--- src/rtl/piso_shifter.sv ---
// -----------------------------------------------------------------------------
// piso_shifter
//   Parallel-in, serial-out shift register for the serial data leg of the 2:1
//   select stage. A WIDTH-bit word is taken over a valid/ready load handshake.
//   The word is then streamed one bit per accepted beat over a valid/ready
//   serial handshake. done pulses for one cycle after the last bit is accepted.
//
//   Parameters
//     WIDTH      data word width in bits (>= 2)
//     MSB_FIRST  1: bit WIDTH-1 is sent first, 0: bit 0 is sent first
//
//   Optional feature (macro PISO_PARITY_EN)
//     When defined, an even-parity bit follows the WIDTH data bits as one extra
//     beat. The parity bit is the XOR of the captured word.
//     When undefined, no parity bit is sent and there is no parity register.
//
//   Ports
//     clk         in   rising-edge clock
//     rst         in   asynchronous, active-high reset
//     load_valid  in   load_data is valid
//     load_ready  out  word can be accepted (IDLE only)
//     load_data   in   parallel word to serialise [WIDTH-1:0]
//     ser_ready   in   downstream accepts ser_out this cycle
//     ser_valid   out  ser_out carries a valid bit
//     ser_out     out  current serial bit (0 when ser_valid=0)
//     busy        out  high while a word is being shifted out
//     done        out  one-cycle pulse after the final bit is accepted
//
//   Every output comes from a register or is decoded from the state alone.
//   No input has a combinational path to any output.
// -----------------------------------------------------------------------------
module piso_shifter #(
  parameter int WIDTH     = 8,
  parameter int MSB_FIRST = 1
) (
  input  logic             clk,
  input  logic             rst,
  input  logic             load_valid,
  output logic             load_ready,
  input  logic [WIDTH-1:0] load_data,
  input  logic             ser_ready,
  output logic             ser_valid,
  output logic             ser_out,
  output logic             busy,
  output logic             done
);

`ifdef PISO_PARITY_EN
  localparam int NBITS = WIDTH + 1;
`else
  localparam int NBITS = WIDTH;
`endif
  localparam int CW = $clog2(NBITS + 1);

  typedef enum logic {
    IDLE  = 1'b0,
    SHIFT = 1'b1
  } state_t;

  state_t           state_reg;
  state_t           state_next;
  logic [WIDTH-1:0] shreg_reg;
  logic [WIDTH-1:0] shift_next;
  logic [CW-1:0]    count_reg;
  logic             done_reg;
  logic             beat;
  logic             last;
  logic             data_bit;
  logic             bit_sel;

`ifdef PISO_PARITY_EN
  logic             parity_reg;
`endif

  // A beat is an accepted serial transfer; ser_valid is simply "in SHIFT".
  assign beat = (state_reg == SHIFT) && ser_ready;
  assign last = (count_reg == CW'(NBITS - 1));

  // Shift toward the output end with zero fill.
  genvar gi;
  generate
    for (gi = 0; gi < WIDTH; gi++) begin : g_shift
      if (MSB_FIRST != 0) begin : g_msb
        if (gi == 0) begin : g_fill
          assign shift_next[gi] = 1'b0;
        end else begin : g_move
          assign shift_next[gi] = shreg_reg[gi-1];
        end
      end else begin : g_lsb
        if (gi == WIDTH - 1) begin : g_fill
          assign shift_next[gi] = 1'b0;
        end else begin : g_move
          assign shift_next[gi] = shreg_reg[gi+1];
        end
      end
    end
  endgenerate

  // State register.
  always_ff @(posedge clk or posedge rst) begin
    if (rst) begin
      state_reg <= IDLE;
    end else begin
      state_reg <= state_next;
    end
  end

  // Next-state logic.
  always_comb begin
    state_next = state_reg;
    case (state_reg)
      IDLE:    if (load_valid) state_next = SHIFT;
      SHIFT:   if (beat && last) state_next = IDLE;
      default: state_next = IDLE;
    endcase
  end

  // Datapath: shift register, beat counter, done pulse.
  always_ff @(posedge clk or posedge rst) begin
    if (rst) begin
      shreg_reg <= '0;
      count_reg <= '0;
      done_reg  <= 1'b0;
    end else begin
      done_reg <= beat && last;
      // load_data is only sampled in IDLE; a load_valid while busy is ignored.
      if ((state_reg == IDLE) && load_valid) begin
        shreg_reg <= load_data;
        count_reg <= '0;
      end else if (beat) begin
        shreg_reg <= shift_next;
        count_reg <= count_reg + CW'(1);
      end
    end
  end

`ifdef PISO_PARITY_EN
  // Parity is fixed at load time so the data register is free to shift.
  always_ff @(posedge clk or posedge rst) begin
    if (rst) begin
      parity_reg <= 1'b0;
    end else if ((state_reg == IDLE) && load_valid) begin
      parity_reg <= ^load_data;
    end
  end
`endif

  assign data_bit = (MSB_FIRST != 0) ? shreg_reg[WIDTH-1] : shreg_reg[0];

`ifdef PISO_PARITY_EN
  // After WIDTH data beats the counter points at the parity slot.
  assign bit_sel = (count_reg == CW'(WIDTH)) ? parity_reg : data_bit;
`else
  assign bit_sel = data_bit;
`endif

  assign load_ready = (state_reg == IDLE);
  assign ser_valid  = (state_reg == SHIFT);
  assign busy       = (state_reg == SHIFT);
  assign ser_out    = (state_reg == SHIFT) && bit_sel;
  assign done       = done_reg;

endmodule

--- config.mk ---
export PLATFORM = ihp-sg13g2
export DESIGN_NAME = piso_shifter
export DESIGN_NICKNAME = d
export VERILOG_FILES = /design/src/rtl/piso_shifter.sv
export SDC_FILE = /design/constraint.sdc
export NUM_CORES = 1
export LEC_CHECK = 0
export BUFFER_PORTS_ARGS = -buffer_cell sg13g2_buf_2
export CAP_MARGIN = 0
export CORE_AREA = 20 20 83 86
export DETAILED_ROUTE_END_ITERATION = 7
export DIE_AREA = 0 0 103 106
export SYNTH_ARGS = -nofsm -noshare
export SYNTH_HDL_FRONTEND = slang
export SYNTH_SLANG_ARGS = --single-unit
--- constraint.sdc ---
create_clock -name clk -period 0.92 [get_ports clk]
set_input_delay 0.184 -clock clk [delete_from_list [all_inputs] [get_ports clk]]
set_output_delay 0.184 -clock clk [all_outputs]
set_load 0.03 [all_outputs]
--- ihp-sg13g2_excerpts/config.mk ---
# Excerpt of ihp-sg13g2/config.mk
# A value set with ?= is a default, which the design's own settings replace.
export DONT_USE_CELLS += \
sg13g2_lgcp_1 \
sg13g2_sighold \
sg13g2_slgcp_1 \
sg13g2_dfrbp_2
export IO_PLACER_V ?= Metal2
export IO_PLACER_H ?= Metal3
export CORE_MARGIN ?= 17.5
export PLACE_DENSITY ?= 0.65
export MIN_ROUTING_LAYER    ?= Metal2
export MAX_ROUTING_LAYER    ?= Metal5
--- ihp-sg13g2_excerpts/tech.lef ---
# Excerpt of ihp-sg13g2/lef/sg13g2_tech.lef
LAYER Metal1
  TYPE ROUTING ;
  DIRECTION HORIZONTAL ;
  PITCH 0.42 ;
  WIDTH 0.16 ;
END Metal1
LAYER Metal2
  TYPE ROUTING ;
  DIRECTION VERTICAL ;
  PITCH 0.48 ;
  WIDTH 0.20 ;
END Metal2
LAYER Metal3
  TYPE ROUTING ;
  DIRECTION HORIZONTAL ;
  PITCH 0.42 ;
  WIDTH 0.20 ;
END Metal3
LAYER Metal4
  TYPE ROUTING ;
  DIRECTION VERTICAL ;
  PITCH 0.48 ;
  WIDTH 0.20 ;
END Metal4
LAYER Metal5
  TYPE ROUTING ;
  DIRECTION HORIZONTAL ;
  PITCH 0.42 ;
  WIDTH 0.20 ;
END Metal5
# Excerpt of ihp-sg13g2/lef/sg13g2_stdcell.lef
SITE CoreSite
  CLASS CORE ;
  SIZE 0.48 BY 3.78 ;
END CoreSite
--- ihp-sg13g2_excerpts/setRC.tcl ---
# Excerpt of ihp-sg13g2/setRC.tcl
# kohm/um and pF/um, for estimates until the routed wires are extracted.
set_layer_rc -layer Metal2 -resistance 2.53519E-03 -capacitance 1.69121E-04
set_layer_rc -layer Metal3 -resistance 1.54329E-03 -capacitance 1.82832E-04
set_layer_rc -layer Metal4 -resistance 6.31424E-04 -capacitance 1.66454E-04
set_layer_rc -layer Metal5 -resistance 6.84051E-04 -capacitance 8.57431E-05
set_wire_rc -signal -resistance 2.07259E-03 -capacitance 1.73072E-04
set_wire_rc -clock -resistance 2.48603E-03 -capacitance 1.44812E-04
--- ihp-sg13g2_excerpts/cells.lib ---
/* Excerpt of the cell library that the flow read, with its values unchanged. Cells: for some kinds
   of gate, the type with the most instances after synthesis (run 1). Some cells of the worst setup
   path after synthesis (run 1) are included. Some of that path's arcs have their delay table, in
   full. Everything else is left out. */
/* ihp-sg13g2/lib/sg13g2_stdcell_typ_1p20V_25C.lib */
library (sg13g2_stdcell_typ_1p20V_25C) {
  delay_model : table_lookup;
  capacitive_load_unit (1,pf);
  leakage_power_unit : "1pW";
  time_unit : "1ns";
  voltage_unit : "1V";
  nom_temperature : 25;
  nom_voltage : 1.2;
  operating_conditions (sg13g2_stdcell_typ_1p20V_25C) {
    process : 1;
    temperature : 25;
    voltage : 1.2;
  }
  lu_table_template (TIMING_DELAY_7x7ds1) {
    variable_1 : input_net_transition;
    variable_2 : total_output_net_capacitance;
  }
  cell (sg13g2_dfrbpq_1) {
    area : 48.9888;
    cell_leakage_power : 510.516;
    pin (Q) {
      direction : "output";
      function : "IQ";
      max_capacitance : 0.3;
      timing () {
        related_pin : "CLK";
        timing_sense : non_unate;
        timing_type : rising_edge;
        cell_rise (TIMING_DELAY_7x7ds1) {
          index_1 ("0.0186, 0.0966, 0.174, 0.3294, 0.6408, 1.263, 2.5074");
          index_2 ("0.001, 0.0234, 0.039, 0.0648, 0.108, 0.18, 0.3");
          values ( \
            "0.156312, 0.221556, 0.264872, 0.336742, 0.456284, 0.655461, 0.98727", \
            "0.193883, 0.259702, 0.303134, 0.374646, 0.494267, 0.693571, 1.02603", \
            "0.219552, 0.28525, 0.328671, 0.400172, 0.519756, 0.718981, 1.05283", \
            "0.258003, 0.323679, 0.367198, 0.438686, 0.558207, 0.75734, 1.0894", \
            "0.313349, 0.378983, 0.422406, 0.494019, 0.613563, 0.812697, 1.14462", \
            "0.389671, 0.455303, 0.498808, 0.570266, 0.689911, 0.889149, 1.22102", \
            "0.492522, 0.55849, 0.601935, 0.673454, 0.793027, 0.992345, 1.32417" \
          );
        }
      }
    }
    pin (CLK) {
      direction : "input";
      capacitance : 0.00276968;
    }
    pin (D) {
      direction : "input";
      capacitance : 0.00141962;
    }
    pin (RESET_B) {
      direction : "input";
      capacitance : 0.00508666;
    }
    ff (IQ,IQN) {
      clear : "RESET_B'";
      clocked_on : "CLK";
      next_state : "D";
    }
  }
  cell (sg13g2_inv_1) {
    area : 5.4432;
    cell_leakage_power : 63.0032;
    pin (Y) {
      direction : "output";
      function : "!(A)";
      max_capacitance : 0.3;
      timing () {
        related_pin : "A";
        timing_sense : negative_unate;
        timing_type : combinational;
        cell_fall (TIMING_DELAY_7x7ds1) {
          index_1 ("0.0186, 0.0966, 0.174, 0.3294, 0.6408, 1.263, 2.5074");
          index_2 ("0.001, 0.0234, 0.039, 0.0648, 0.108, 0.18, 0.3");
          values ( \
            "0.0198838, 0.0721482, 0.106608, 0.163526, 0.258838, 0.417664, 0.68239", \
            "0.0396842, 0.11785, 0.155482, 0.21366, 0.309006, 0.467732, 0.732414", \
            "0.0504068, 0.151895, 0.196172, 0.259858, 0.357974, 0.517016, 0.781368", \
            "0.0639681, 0.20284, 0.259958, 0.33725, 0.447722, 0.613551, 0.87889", \
            "0.0825663, 0.278092, 0.355484, 0.457674, 0.59548, 0.788178, 1.07181", \
            "0.10692, 0.382434, 0.493138, 0.633677, 0.820791, 1.06594, 1.40599", \
            "0.138582, 0.518518, 0.678865, 0.883179, 1.1421, 1.4823, 1.92415" \
          );
        }
      }
    }
    pin (A) {
      direction : "input";
      capacitance : 0.00286745;
    }
  }
  cell (sg13g2_nor2_1) {
    area : 7.2576;
    cell_leakage_power : 82.9235;
    pin (Y) {
      direction : "output";
      function : "!(A+B)";
      max_capacitance : 0.3;
      timing () {
        related_pin : "B";
        timing_sense : negative_unate;
        timing_type : combinational;
        cell_rise (TIMING_DELAY_7x7ds1) {
          index_1 ("0.0186, 0.0966, 0.174, 0.3294, 0.6408, 1.263, 2.5074");
          index_2 ("0.001, 0.0234, 0.039, 0.0648, 0.108, 0.18, 0.3");
          values ( \
            "0.0354437, 0.167884, 0.257977, 0.406183, 0.654438, 1.06774, 1.75696", \
            "0.0583183, 0.203188, 0.293381, 0.442158, 0.690831, 1.10461, 1.79402", \
            "0.0706742, 0.236449, 0.327929, 0.476635, 0.725244, 1.14, 1.82824", \
            "0.0875366, 0.294866, 0.395804, 0.54924, 0.798443, 1.21217, 1.90141", \
            "0.110238, 0.382659, 0.507416, 0.682432, 0.944948, 1.36212, 2.05097", \
            "0.139966, 0.503209, 0.664244, 0.885028, 1.19355, 1.64636, 2.34522", \
            "0.178398, 0.659607, 0.878351, 1.16965, 1.5666, 2.11326, 2.89652" \
          );
        }
      }
    }
    pin (A) {
      direction : "input";
      capacitance : 0.00304068;
    }
    pin (B) {
      direction : "input";
      capacitance : 0.00291906;
    }
  }
  cell (sg13g2_o21ai_1) {
    area : 9.072;
    cell_leakage_power : 126.64;
    pin (Y) {
      direction : "output";
      function : "!((A1+A2)*B1)";
      max_capacitance : 0.3;
    }
    pin (A1) {
      direction : "input";
      capacitance : 0.00337155;
    }
    pin (A2) {
      direction : "input";
      capacitance : 0.0033406;
    }
    pin (B1) {
      direction : "input";
      capacitance : 0.00320963;
    }
  }
}
# Cells and area after synthesis (run 1), for the excerpt's cell types
# synth_cell_usage
cell	count	total_area_um2
dfrbpq_1	14	685.8
o21ai_1	10	90.7
nor2_1	9	65.3
inv_1	7	38.1
other types (16)	40	459.0
all cells	80	1339.0

# Slew, load and delay along the worst setup path after synthesis (run 1)
# OpenSTA, ideal clock, no wires.
# synth_path_start
kind	register to output
launch_clk_at_ns	0.0000
# synth_path_arcs
cell	pins	edge_in_out	input_slew_ns	fanout	output_load_pF	cell_delay_ns
dfrbpq_1	CLK->Q	rise->rise	0.0000	4	0.0379	0.2526
inv_1	A->Y	rise->fall	0.1611	5	0.0447	0.2033
nor2_1	B->Y	fall->rise	0.1617	1	0.0300	0.2698
# synth_path_end
arrival_time_ns	0.7257
required_ns	0.7360
path_slack_ns	0.0103

==> results of run 1 <==
==> how the worst max path moves through the flow <==
stage                        end  slack, ps      start  cells after the start
floorplan                ser_out         10       busy                      2
global placement    count_reg[3]        100  ser_ready                      5
detailed placement  count_reg[3]         80  ser_ready                      5
CTS                      ser_out         40       busy                      3
global route        count_reg[3]         50       busy                      5
finish              count_reg[3]         90       busy                      5
==> worst max-delay path, cell delays in order (launching register included) <==
cell and delay [ps]:
dfrbpq_2 210, buf_2 90, buf_1 80, nor2_1 140, a21o_1 110, a21o_1 90
==> synthesized netlist by cell type <==
cell type | n | share of area [%]
a21oi_1 | 6 | 4.1
a22oi_1 | 2 | 1.6
inv_1 | 7 | 2.8
buf_1 | 1 | 0.54
o21ai_1 | 10 | 6.8
and2_1 | 2 | 1.4
dfrbpq_1 | 14 | 51
a21o_1 | 2 | 1.9
mux2_1 | 6 | 8.1
nand4_1 | 2 | 1.6
nor2_1 | 9 | 4.9
nand2b_1 | 6 | 4.1
xnor2_1 | 1 | 1.1
buf_8 | 1 | 1.8
buf_2 | 4 | 2.7
nand3_1 | 2 | 1.4
nor3_2 | 1 | 1.2
nand2_1 | 2 | 1.1
a221oi_1 | 1 | 1.1
nor2b_1 | 1 | 0.68
==> placed cells by master, fill, tap and decap left out <==
master / instances
xnor2_1: 1
o21ai_1: 10
nand2_1: 2
buf_1: 9
inv_1: 6
buf_4: 1
a21oi_1: 6
nor2_1: 9
nand2b_1: 6
buf_2: 22
mux2_1: 6
dfrbpq_1: 13
nor3_2: 1
a221oi_1: 1
buf_8: 1
a21o_1: 2
a22oi_1: 2
nand4_1: 2
nand3_1: 2
and2_1: 2
nor2b_1: 1
dfrbpq_2: 1
inv_2: 1
==> cell type report <==
| type | count | area, µm² |
|---|---|---|
| inverter | 7 | 39.9 |
| timing repair buffer | 30 | 276 |
| sequential | 14 | 688 |
| multi-input combinational | 53 | 548 |
| fill | 239 | 2200 |
| clock buffer | 3 | 27.2 |
==> metrics by stage <==
step	power (µW)	utilization [%]
floorplan	1560	-
global placement	1710	40.4
detailed placement	1730	40.4
CTS	1910	41.2
global route	2020	41.8
finish	1910	41.8
==> kinds of logic after synthesis <==
family | count (synthesis) | share of synthesized area, %
and+or+nand+nor | 25 | 16.3
buffers and inverters | 13 | 7.86
muxes | 6 | 8.13
AOI/OAI and AO/OA | 21 | 15.4
DFF | 14 | 51.2
xor gates and xnor gates | 1 | 1.08
==> timing repair <==
action / 4_1_cts / 5_1_grt
endpoints found under the setup margin: 2 / 1
setup buffers: 0 / 3
hold buffers: 0 / 0
gates resized for setup: 2 / 0
pin swaps: 0 / 0
==> routing by layer <==
layer	GRT usage, %	part of all wire, %	vias to the layer above
Metal1	-	-	336
Metal2	8.46	56	251
Metal3	5.20	43	4
Metal4	0	0.75	0
Metal5	0	0	-
==> power breakdown <==
part           switching, µW  internal (µW)
registers               90.7           1100
clock network            119           65.9
logic                    263            265
total                    473           1440
==> reports/qor.csv, run 1 <==
metric,value,unit
status,completed,
global placement routability congestion,0.476,
mapped cell area,0.00134,mm²
#FFs+latches synth,14,
pwr/cell area,1210,mW/mm²
Routed Metal2 length,1330,µm
fin cells,107,
largest net degree at the start of global routing,9,
RR Startpoint,busy,
CTS tree,done,
post-synthesis net count,92,
Fin Clk Skew,7.05,ps
final worst setup slack,89.9,ps
Slew HR,93.9,%
first-pass GRT wire length,3930,µm
Die Area,0.0109,mm²
area grow syn2layout,17.9,%
startpoint types,register,
Hold Path Origin,load_data[0],
worst r2r path cells,5,
H-tree level count,1,
Core Area,0.00377,mm²
count of different cell masters after synthesis,20,
Syn Inst Count,80,
R2R setup slack,90,ps
Tap Count,0,
HP Class,in -> reg,
Starting Density,35.5,%
post-layout net count,121,
Tmin final,830,ps
RSZ-0062 raised after global routing,false,
share of cells above drive strength 1,25.2,%
max-fanout violation count,0,
routed wl Metal4,18,µm
WL Metal3,1040,µm
Antenna Cells,0,
Routed WL,2390,µm
WHS,167,ps
Longest Clk Path Bufs,2,
Fmax achieved,1.20,GHz
post-synthesis sequential area ratio,51.2,%
detailed placement HPWL,1910,µm
Final period util,90.2,%
GRT Total Usage,3.29,%
Placed Instances,101,
CTS clock-pin slew for the worst setup and hold paths,80,ps
initial antenna violation count,0,
antenna-violating nets left,0,
WS Path Type,reg -> reg,
router iterations before antenna repair,4,
Leak,0.144,µW
endpoints failing setup,0,
PortBufs,16,
fin area,0.00158,mm²
max reg flops,8,
GR Overflow Total,0,
setup tns final,0,ps
Clock Latency Late Sink,170,ps
# clock sinks,14,
DP Worst Slack,83.2,ps
Clk Tree Root Cell,buf_2,
Setup crit end kind,register,
Post-Syn Area per Cell,16.7,µm²
WL per Instance,22.4,µm
DR vias/cell,5.52,
cell row count,16,
Critical Path Fanout Max,4,
hold path endpoint,shreg_reg[0],
YS warnings,1,
Worst Tran Pin Value,154,ps
Area after DPL,0.00152,mm²
Remaining DRCs,0,
initial DRC count,28,
Crit path arrival time,890,ps
worst vdd ir,7430,µV
die width,103,µm
max-slew violation count,0,
chip height,106,µm
number of top-level pins,17,
vias in the first global route,634,
"Hold Violations, Final",0,
Worst Hold Path Cells,3,
CTS buffer count,3,
vias post-DR,591,
max_cap viols,0,
CP required,980,ps
RR Endpoint,count_reg[3],
No activity file was read; power rests on OpenSTA's default activity.
==> inputs of run 2 (changes only) <==
- CELL_PAD_IN_SITES_DETAIL_PLACEMENT: unset -> 0
- CELL_PAD_IN_SITES_GLOBAL_PLACEMENT: unset -> 1
- PLACE_DENSITY_LB_ADDON: unset -> 0.1
==> run 2 against run 1 <==
Effect of this change:
- sequential share of layout area grew 0.92 points
- non-clock buffer count shrank 3
- global-route usage shrank 0.16 points
- cell area shrank 2.1%
- sequential power is essentially flat
- critical path type unchanged
- critical endpoint is now shreg_reg[7]
- largest cell class unchanged
- highest routed layer unchanged
==> reports/qor.csv, run 2 (same netlist as run 1, synthesis figures left out) <==
metric,value,unit,change
number of top-level pins,17,,unchanged
Antenna Cells,0,,unchanged
vias post-DR,580,,-1.9%
global placement routability congestion,0.500,,+5.1%
CTS clock-pin slew for the worst setup and hold paths,70,ps,about the same
register area,688,µm²,unchanged
Setup crit end kind,register,,
CP max stage cell,dfrbpq_2,,
Routed WL,2220,µm,-7.0%
WS Path Type,reg -> reg,,
Fmax achieved,1.23,GHz,+1.9%
chip height,106,µm,unchanged
Critical Path Max Stage Delay,210,ps,about the same
Placed Instances,100,,-0.99%
Worst Tran Pin Value,156,ps,+1.73 ps
area grow syn2layout,15.4,%,
Clk Tree Root Cell,buf_2,,
HP Class,in -> reg,,
"commonest non-fill, non-tap cell in the layout",buf_2,,
endpoints failing setup,0,,unchanged
fin area,0.00155,mm²,-2.1%
CP required,970,ps,about the same
Slew HR,93.8,%,about the same
initial antenna violation count,0,,unchanged
PortBufs,16,,unchanged
die width,103,µm,unchanged
DR vias/cell,5.58,,+0.97%
Final period util,88.6,%,-1.6 points
# clock sinks,14,,unchanged
Remaining DRCs,0,,unchanged
startpoint types,register,,
Starting Density,35.5,%,unchanged
share of cells above drive strength 1,23.1,%,-2.2 points
status,completed,,
Area after DPL,0.00149,mm²,-2.1%
"Hold Violations, Final",0,,unchanged
area of the multi-input gates,548,µm²,unchanged
antenna-violating nets left,0,,unchanged
vias in the first global route,614,,-3.2%
Die Area,0.0109,mm²,unchanged
fin cells,104,,-2.8%
largest net degree at the start of global routing,9,,unchanged
WHS,178,ps,+10.9 ps
Core Area,0.00377,mm²,unchanged
CTS tree,done,,
detailed placement HPWL,1800,µm,-5.6%
worst vdd ir,4820,µV,-35%
Critical Path Fanout Max,7,,+3
max_cap viols,0,,unchanged
GR Overflow Total,0,,unchanged
RSZ-0062 raised after global routing,false,,
setup tns final,0,ps,unchanged
H-tree level count,1,,unchanged
max-fanout violation count,0,,unchanged
first-pass GRT wire length,3640,µm,-7.3%
hold-fix buffers at CTS,0,,unchanged
max-slew violation count,0,,unchanged
Tmin final,815,ps,-15.1 ps
post-layout net count,118,,-2.5%
"commonest cells after routing, fill and taps aside","buf_2 (20), dfrbpq_1 (13), o21ai_1 (10), nor2_1 (9), buf_1 (9)",,
router iterations before antenna repair,3,,-1
max reg flops,8,,unchanged
Longest Clk Path Bufs,2,,unchanged
WL per Instance,21.4,µm,-4.3%
pwr/cell area,1220,mW/mm²,+0.67%
Fin Clk Skew,2.87,ps,-4.18 ps
Tap Count,0,,unchanged
"Critical Path, Cell by Cell",buf_8 -> buf_1 -> nor2b_1 -> a22oi_1 -> o21ai_1,,
GRT Total Usage,3.13,%,-0.16 points
CTS buffer count,3,,unchanged
Clock Latency Late Sink,170,ps,about the same
Crit path arrival time,860,ps,-30 ps
Layout fillers,248,,+3.8%
initial DRC count,11,,-61%
"Core Util, Final",41.0,%,-0.87 points
cell row count,16,,unchanged
Leak,0.145,µW,+0.64%
==> run 2: cell types whose count changed in the layout (fill, tap and decap cells not counted) <==
cell | previous run | this run
buf_2 | 22 | 20
buf_4 | 1 | 0
==> run 2: critical path: cells and delay by family (launching register included) <==
kind                   cells  cell delay [ps]
AND/OR/NAND/NOR            1              130
AO/OA/AOI/OAI              2              140
flip-flops                 1              210
buffers and inverters      2              200
==> run 2: worst paths after layout <==
kind	slack, ps	start	cells after the start	to
min in group asynchronous	230	rst	2	count_reg[0]
min reg2reg	280	count_reg[3]	1	done
max in group asynchronous	490	rst	3	shreg_reg[2]
max reg2reg	110	busy	5	shreg_reg[7]
min	180	load_data[0]	3	shreg_reg[0]
max	110	busy	5	shreg_reg[7]
==> run 2: layout make-up <==
type,count,area share [%]
sequential,14,44.5
multi-input combinational,53,35.4
timing repair buffer,27,15.7
inverter,7,2.58
clock buffer,3,1.76
==> run 2: where the power goes <==
part / switching [µW] / internal [µW]
registers: 86.8 / 1110
clock network: 110 / 65.6
logic: 258 / 254
total: 455 / 1430
==> run 2: repair_timing <==
item / 4_1_cts / 5_1_grt
setup buffers: 0 / 1
endpoints found under the setup margin: 2 / 1
resized for setup: 2 / 0
==> run 2: layer usage <==
metal | up-vias | routed length (µm) | GRT usage (%)
Metal1 | 330 | - | -
Metal2 | 246 | 1000 | 7.13
Metal3 | 4 | 1190 | 5.60
Metal4 | 0 | 30 | 0
Metal5 | - | 0 | 0
==> run 2: per-stage QoR <==
stage / total power (µW) / setup WS, ps
2_1_floorplan: 1560 / 10.3
3_3_place_gp: 1700 / 95.9
3_5_place_dp: 1710 / 75.9
4_1_cts: 1880 / 48.7
5_1_grt: 1990 / 48.5
6_report: 1880 / 105
==> inputs of run 3 (changes only) <==
- CELL_PAD_IN_SITES_DETAIL_PLACEMENT: 0 -> unset
- CELL_PAD_IN_SITES_GLOBAL_PLACEMENT: 1 -> unset
- PLACE_DENSITY_LB_ADDON: 0.1 -> unset
- REMOVE_ABC_BUFFERS: unset -> 1
==> run 3 against run 2 <==
Effect of this change:
- hold slack got worse by 16 ps
- sequential share of layout area fell by 0.052 points
- final cell count down 0.96%
- power fell by 0.38%
- sequential power is essentially flat
- critical path depth shrank 2
- utilization barely moved
- worst setup slack got worse by 38 ps
- combinational power shrank 6.2%
- sequential cell count unchanged
- clock-buffer cell count stayed put
==> reports/qor.csv, run 3 (same netlist as run 1, synthesis figures left out) <==
metric,value,unit,change
status,completed,,
WL per Instance,22.1,µm,+3.2%
number of top-level pins,17,,unchanged
detailed placement HPWL,1850,µm,+2.8%
max_cap viols,0,,unchanged
H-tree level count,1,,unchanged
Routed Metal2 length,1230,µm,+23%
Fmax achieved,1.17,GHz,-4.4%
CTS tree,done,,
largest net degree at the start of global routing,9,,unchanged
RR Startpoint,busy,,
register area,688,µm²,unchanged
Leak,0.146,µW,+0.70%
pwr/cell area,1210,mW/mm²,-0.50%
"Core Util, Final",41.0,%,+0.048 points
R2R setup slack,110,ps,about the same
# clock sinks,14,,unchanged
worst setup path start,busy,,
Final period util,92.7,%,+4.1 points
antenna-violating nets left,0,,unchanged
hold path endpoint,shreg_reg[0],,
worst r2r path cells,4,,-1
routed wl Metal4,69,µm,+130%
"Critical Path, Cell by Cell",inv_2 -> nor2_1 -> buf_2,,
Worst Hold Path Cells,3,,unchanged
WL Metal3,972,µm,-19%
Remaining DRCs,0,,unchanged
Worst Tran Pin Value,195,ps,+39.1 ps
sw power,458,µW,+0.64%
PortBufs,16,,unchanged
worst path bufs/invs,2,,unchanged
WS Path Type,reg -> out,,
max-fanout violation count,0,,unchanged
Hold Path Origin,load_data[0],,
Crit path arrival time,670,ps,-190 ps
DR vias/cell,5.77,,+3.4%
max-slew violation count,0,,unchanged
global placement routability congestion,0.474,,-5.3%
Int Power,1420,µW,-0.71%
die width,103,µm,unchanged
GRT Total Usage,3.12,%,-0.0096 points
cell row count,16,,unchanged
HP Class,in -> reg,,
Routed WL,2270,µm,+2.2%
area of the multi-input gates,548,µm²,unchanged
hold-fix buffers at CTS,0,,unchanged
Clock Latency Late Sink,170,ps,about the same
"Hold Violations, Final",0,,unchanged
Clk pwr share,9.8,%,+0.4 points
worst vdd ir,7470,µV,+55%
combinational share of power,25.6,%,-1.6 points
Design Power,1870,µW,-0.38%
Antenna Cells,0,,unchanged
RR Endpoint,count_reg[3],,
Slew HR,92.2,%,-1.6 points
CP required,740,ps,-230 ps
Longest Clk Path Bufs,2,,unchanged
Tap Count,0,,unchanged
post-layout net count,117,,-0.85%
CTS buffer count,3,,unchanged
"commonest cells after routing, fill and taps aside","buf_2 (21), dfrbpq_1 (13), o21ai_1 (10), nor2_1 (9)",,
Critical Path Fanout Max,6,,-1
vias post-DR,594,,+2.4%
switch share,24.4,%,+0.25 points
share of cells above drive strength 1,25.2,%,+2.2 points
area grow syn2layout,15.6,%,
router iterations before antenna repair,4,,+1
vias in the first global route,630,,+2.6%
GR Overflow Total,0,,unchanged
endpoints failing setup,0,,unchanged
CP max stage cell,dfrbpq_2,,
Setup crit end kind,output port,,
initial DRC count,35,,+24
CTS clock-pin slew for the worst setup and hold paths,80,ps,about the same
Clk Tree Root Cell,buf_2,,
WHS,162,ps,-15.8 ps
Tmin final,853,ps,+37.8 ps
Fin Clk Skew,2.27,ps,-0.607 ps
Critical Path Max Stage Delay,240,ps,+30 ps
"commonest non-fill, non-tap cell in the layout",buf_2,,
Die Area,0.0109,mm²,unchanged
startpoint types,register,,
family with the most delay on the worst path,flip-flops,,
initial antenna violation count,0,,unchanged
chip height,106,µm,unchanged
Layout fillers,242,,-2.4%
max reg flops,8,,unchanged
Starting Density,35.5,%,unchanged
first-pass GRT wire length,3750,µm,+3.0%
RSZ-0062 raised after global routing,false,,
part of the power in registers,64.6,%,+1.2 points
Core Area,0.00377,mm²,unchanged
run 3: changes by cell type in the layout (fill, tap and decap cells not counted), sizes merged:
cell  delta
buf      -1
run 3: final cells by class:
type,count,area share (%)
multi-input combinational,53,35.4
sequential,14,44.4
inverter,7,2.58
clock buffer,3,1.76
timing repair buffer,26,15.8
run 3: power by group through the flow:
stage               combinational, µW  sequential [µW]  clock, µW
floorplan                         304             1230          0
global placement                  460             1230          0
detailed placement                469             1230          0
CTS                               475             1220        184
global route                      538             1230        208
finish                            480             1210        183
run 3: what timing repair did:
action | in CTS | in global routing
gates resized for setup | 3 | 1
pin swaps | 0 | 0
endpoints found under the setup margin | 3 | 3
setup buffers | 0 | 2
gates cloned | 0 | 0
run 3: worst max path at each step:
stage                     cells past startpoint           end
after CTS                                     3       ser_out
final                                         3       ser_out
after global routing                          3       ser_out
after detailed placement                      4  count_reg[3]
after global placement                        4  count_reg[3]
after floorplan                               2       ser_out
run 3: tightest hold or removal path, stage by stage:
cell and delay [ps]:
buf_2 60, nand2_1 30, o21ai_1 40
run 3: routing by layer:
metal	global-route usage, %	share of wire, %	vias to the layer above
Metal5	0	0	-
Metal4	0	3.0	0
Metal3	4.87	43	15
Metal2	8.09	54	254
Metal1	-	-	325
run 3: metrics by stage:
step / area (µm²) / instances / setup TNS (ps) / setup slack, ps
after floorplan: 1270 / 74 / -1430 / -381
after global placement: 1500 / 98 / 0 / 105
after detailed placement: 1500 / 98 / 0 / 86.4
after CTS: 1530 / 101 / 0 / 51.9
after global routing: 1550 / 103 / 0 / 5.45
final: 1550 / 103 / 0 / 67.2
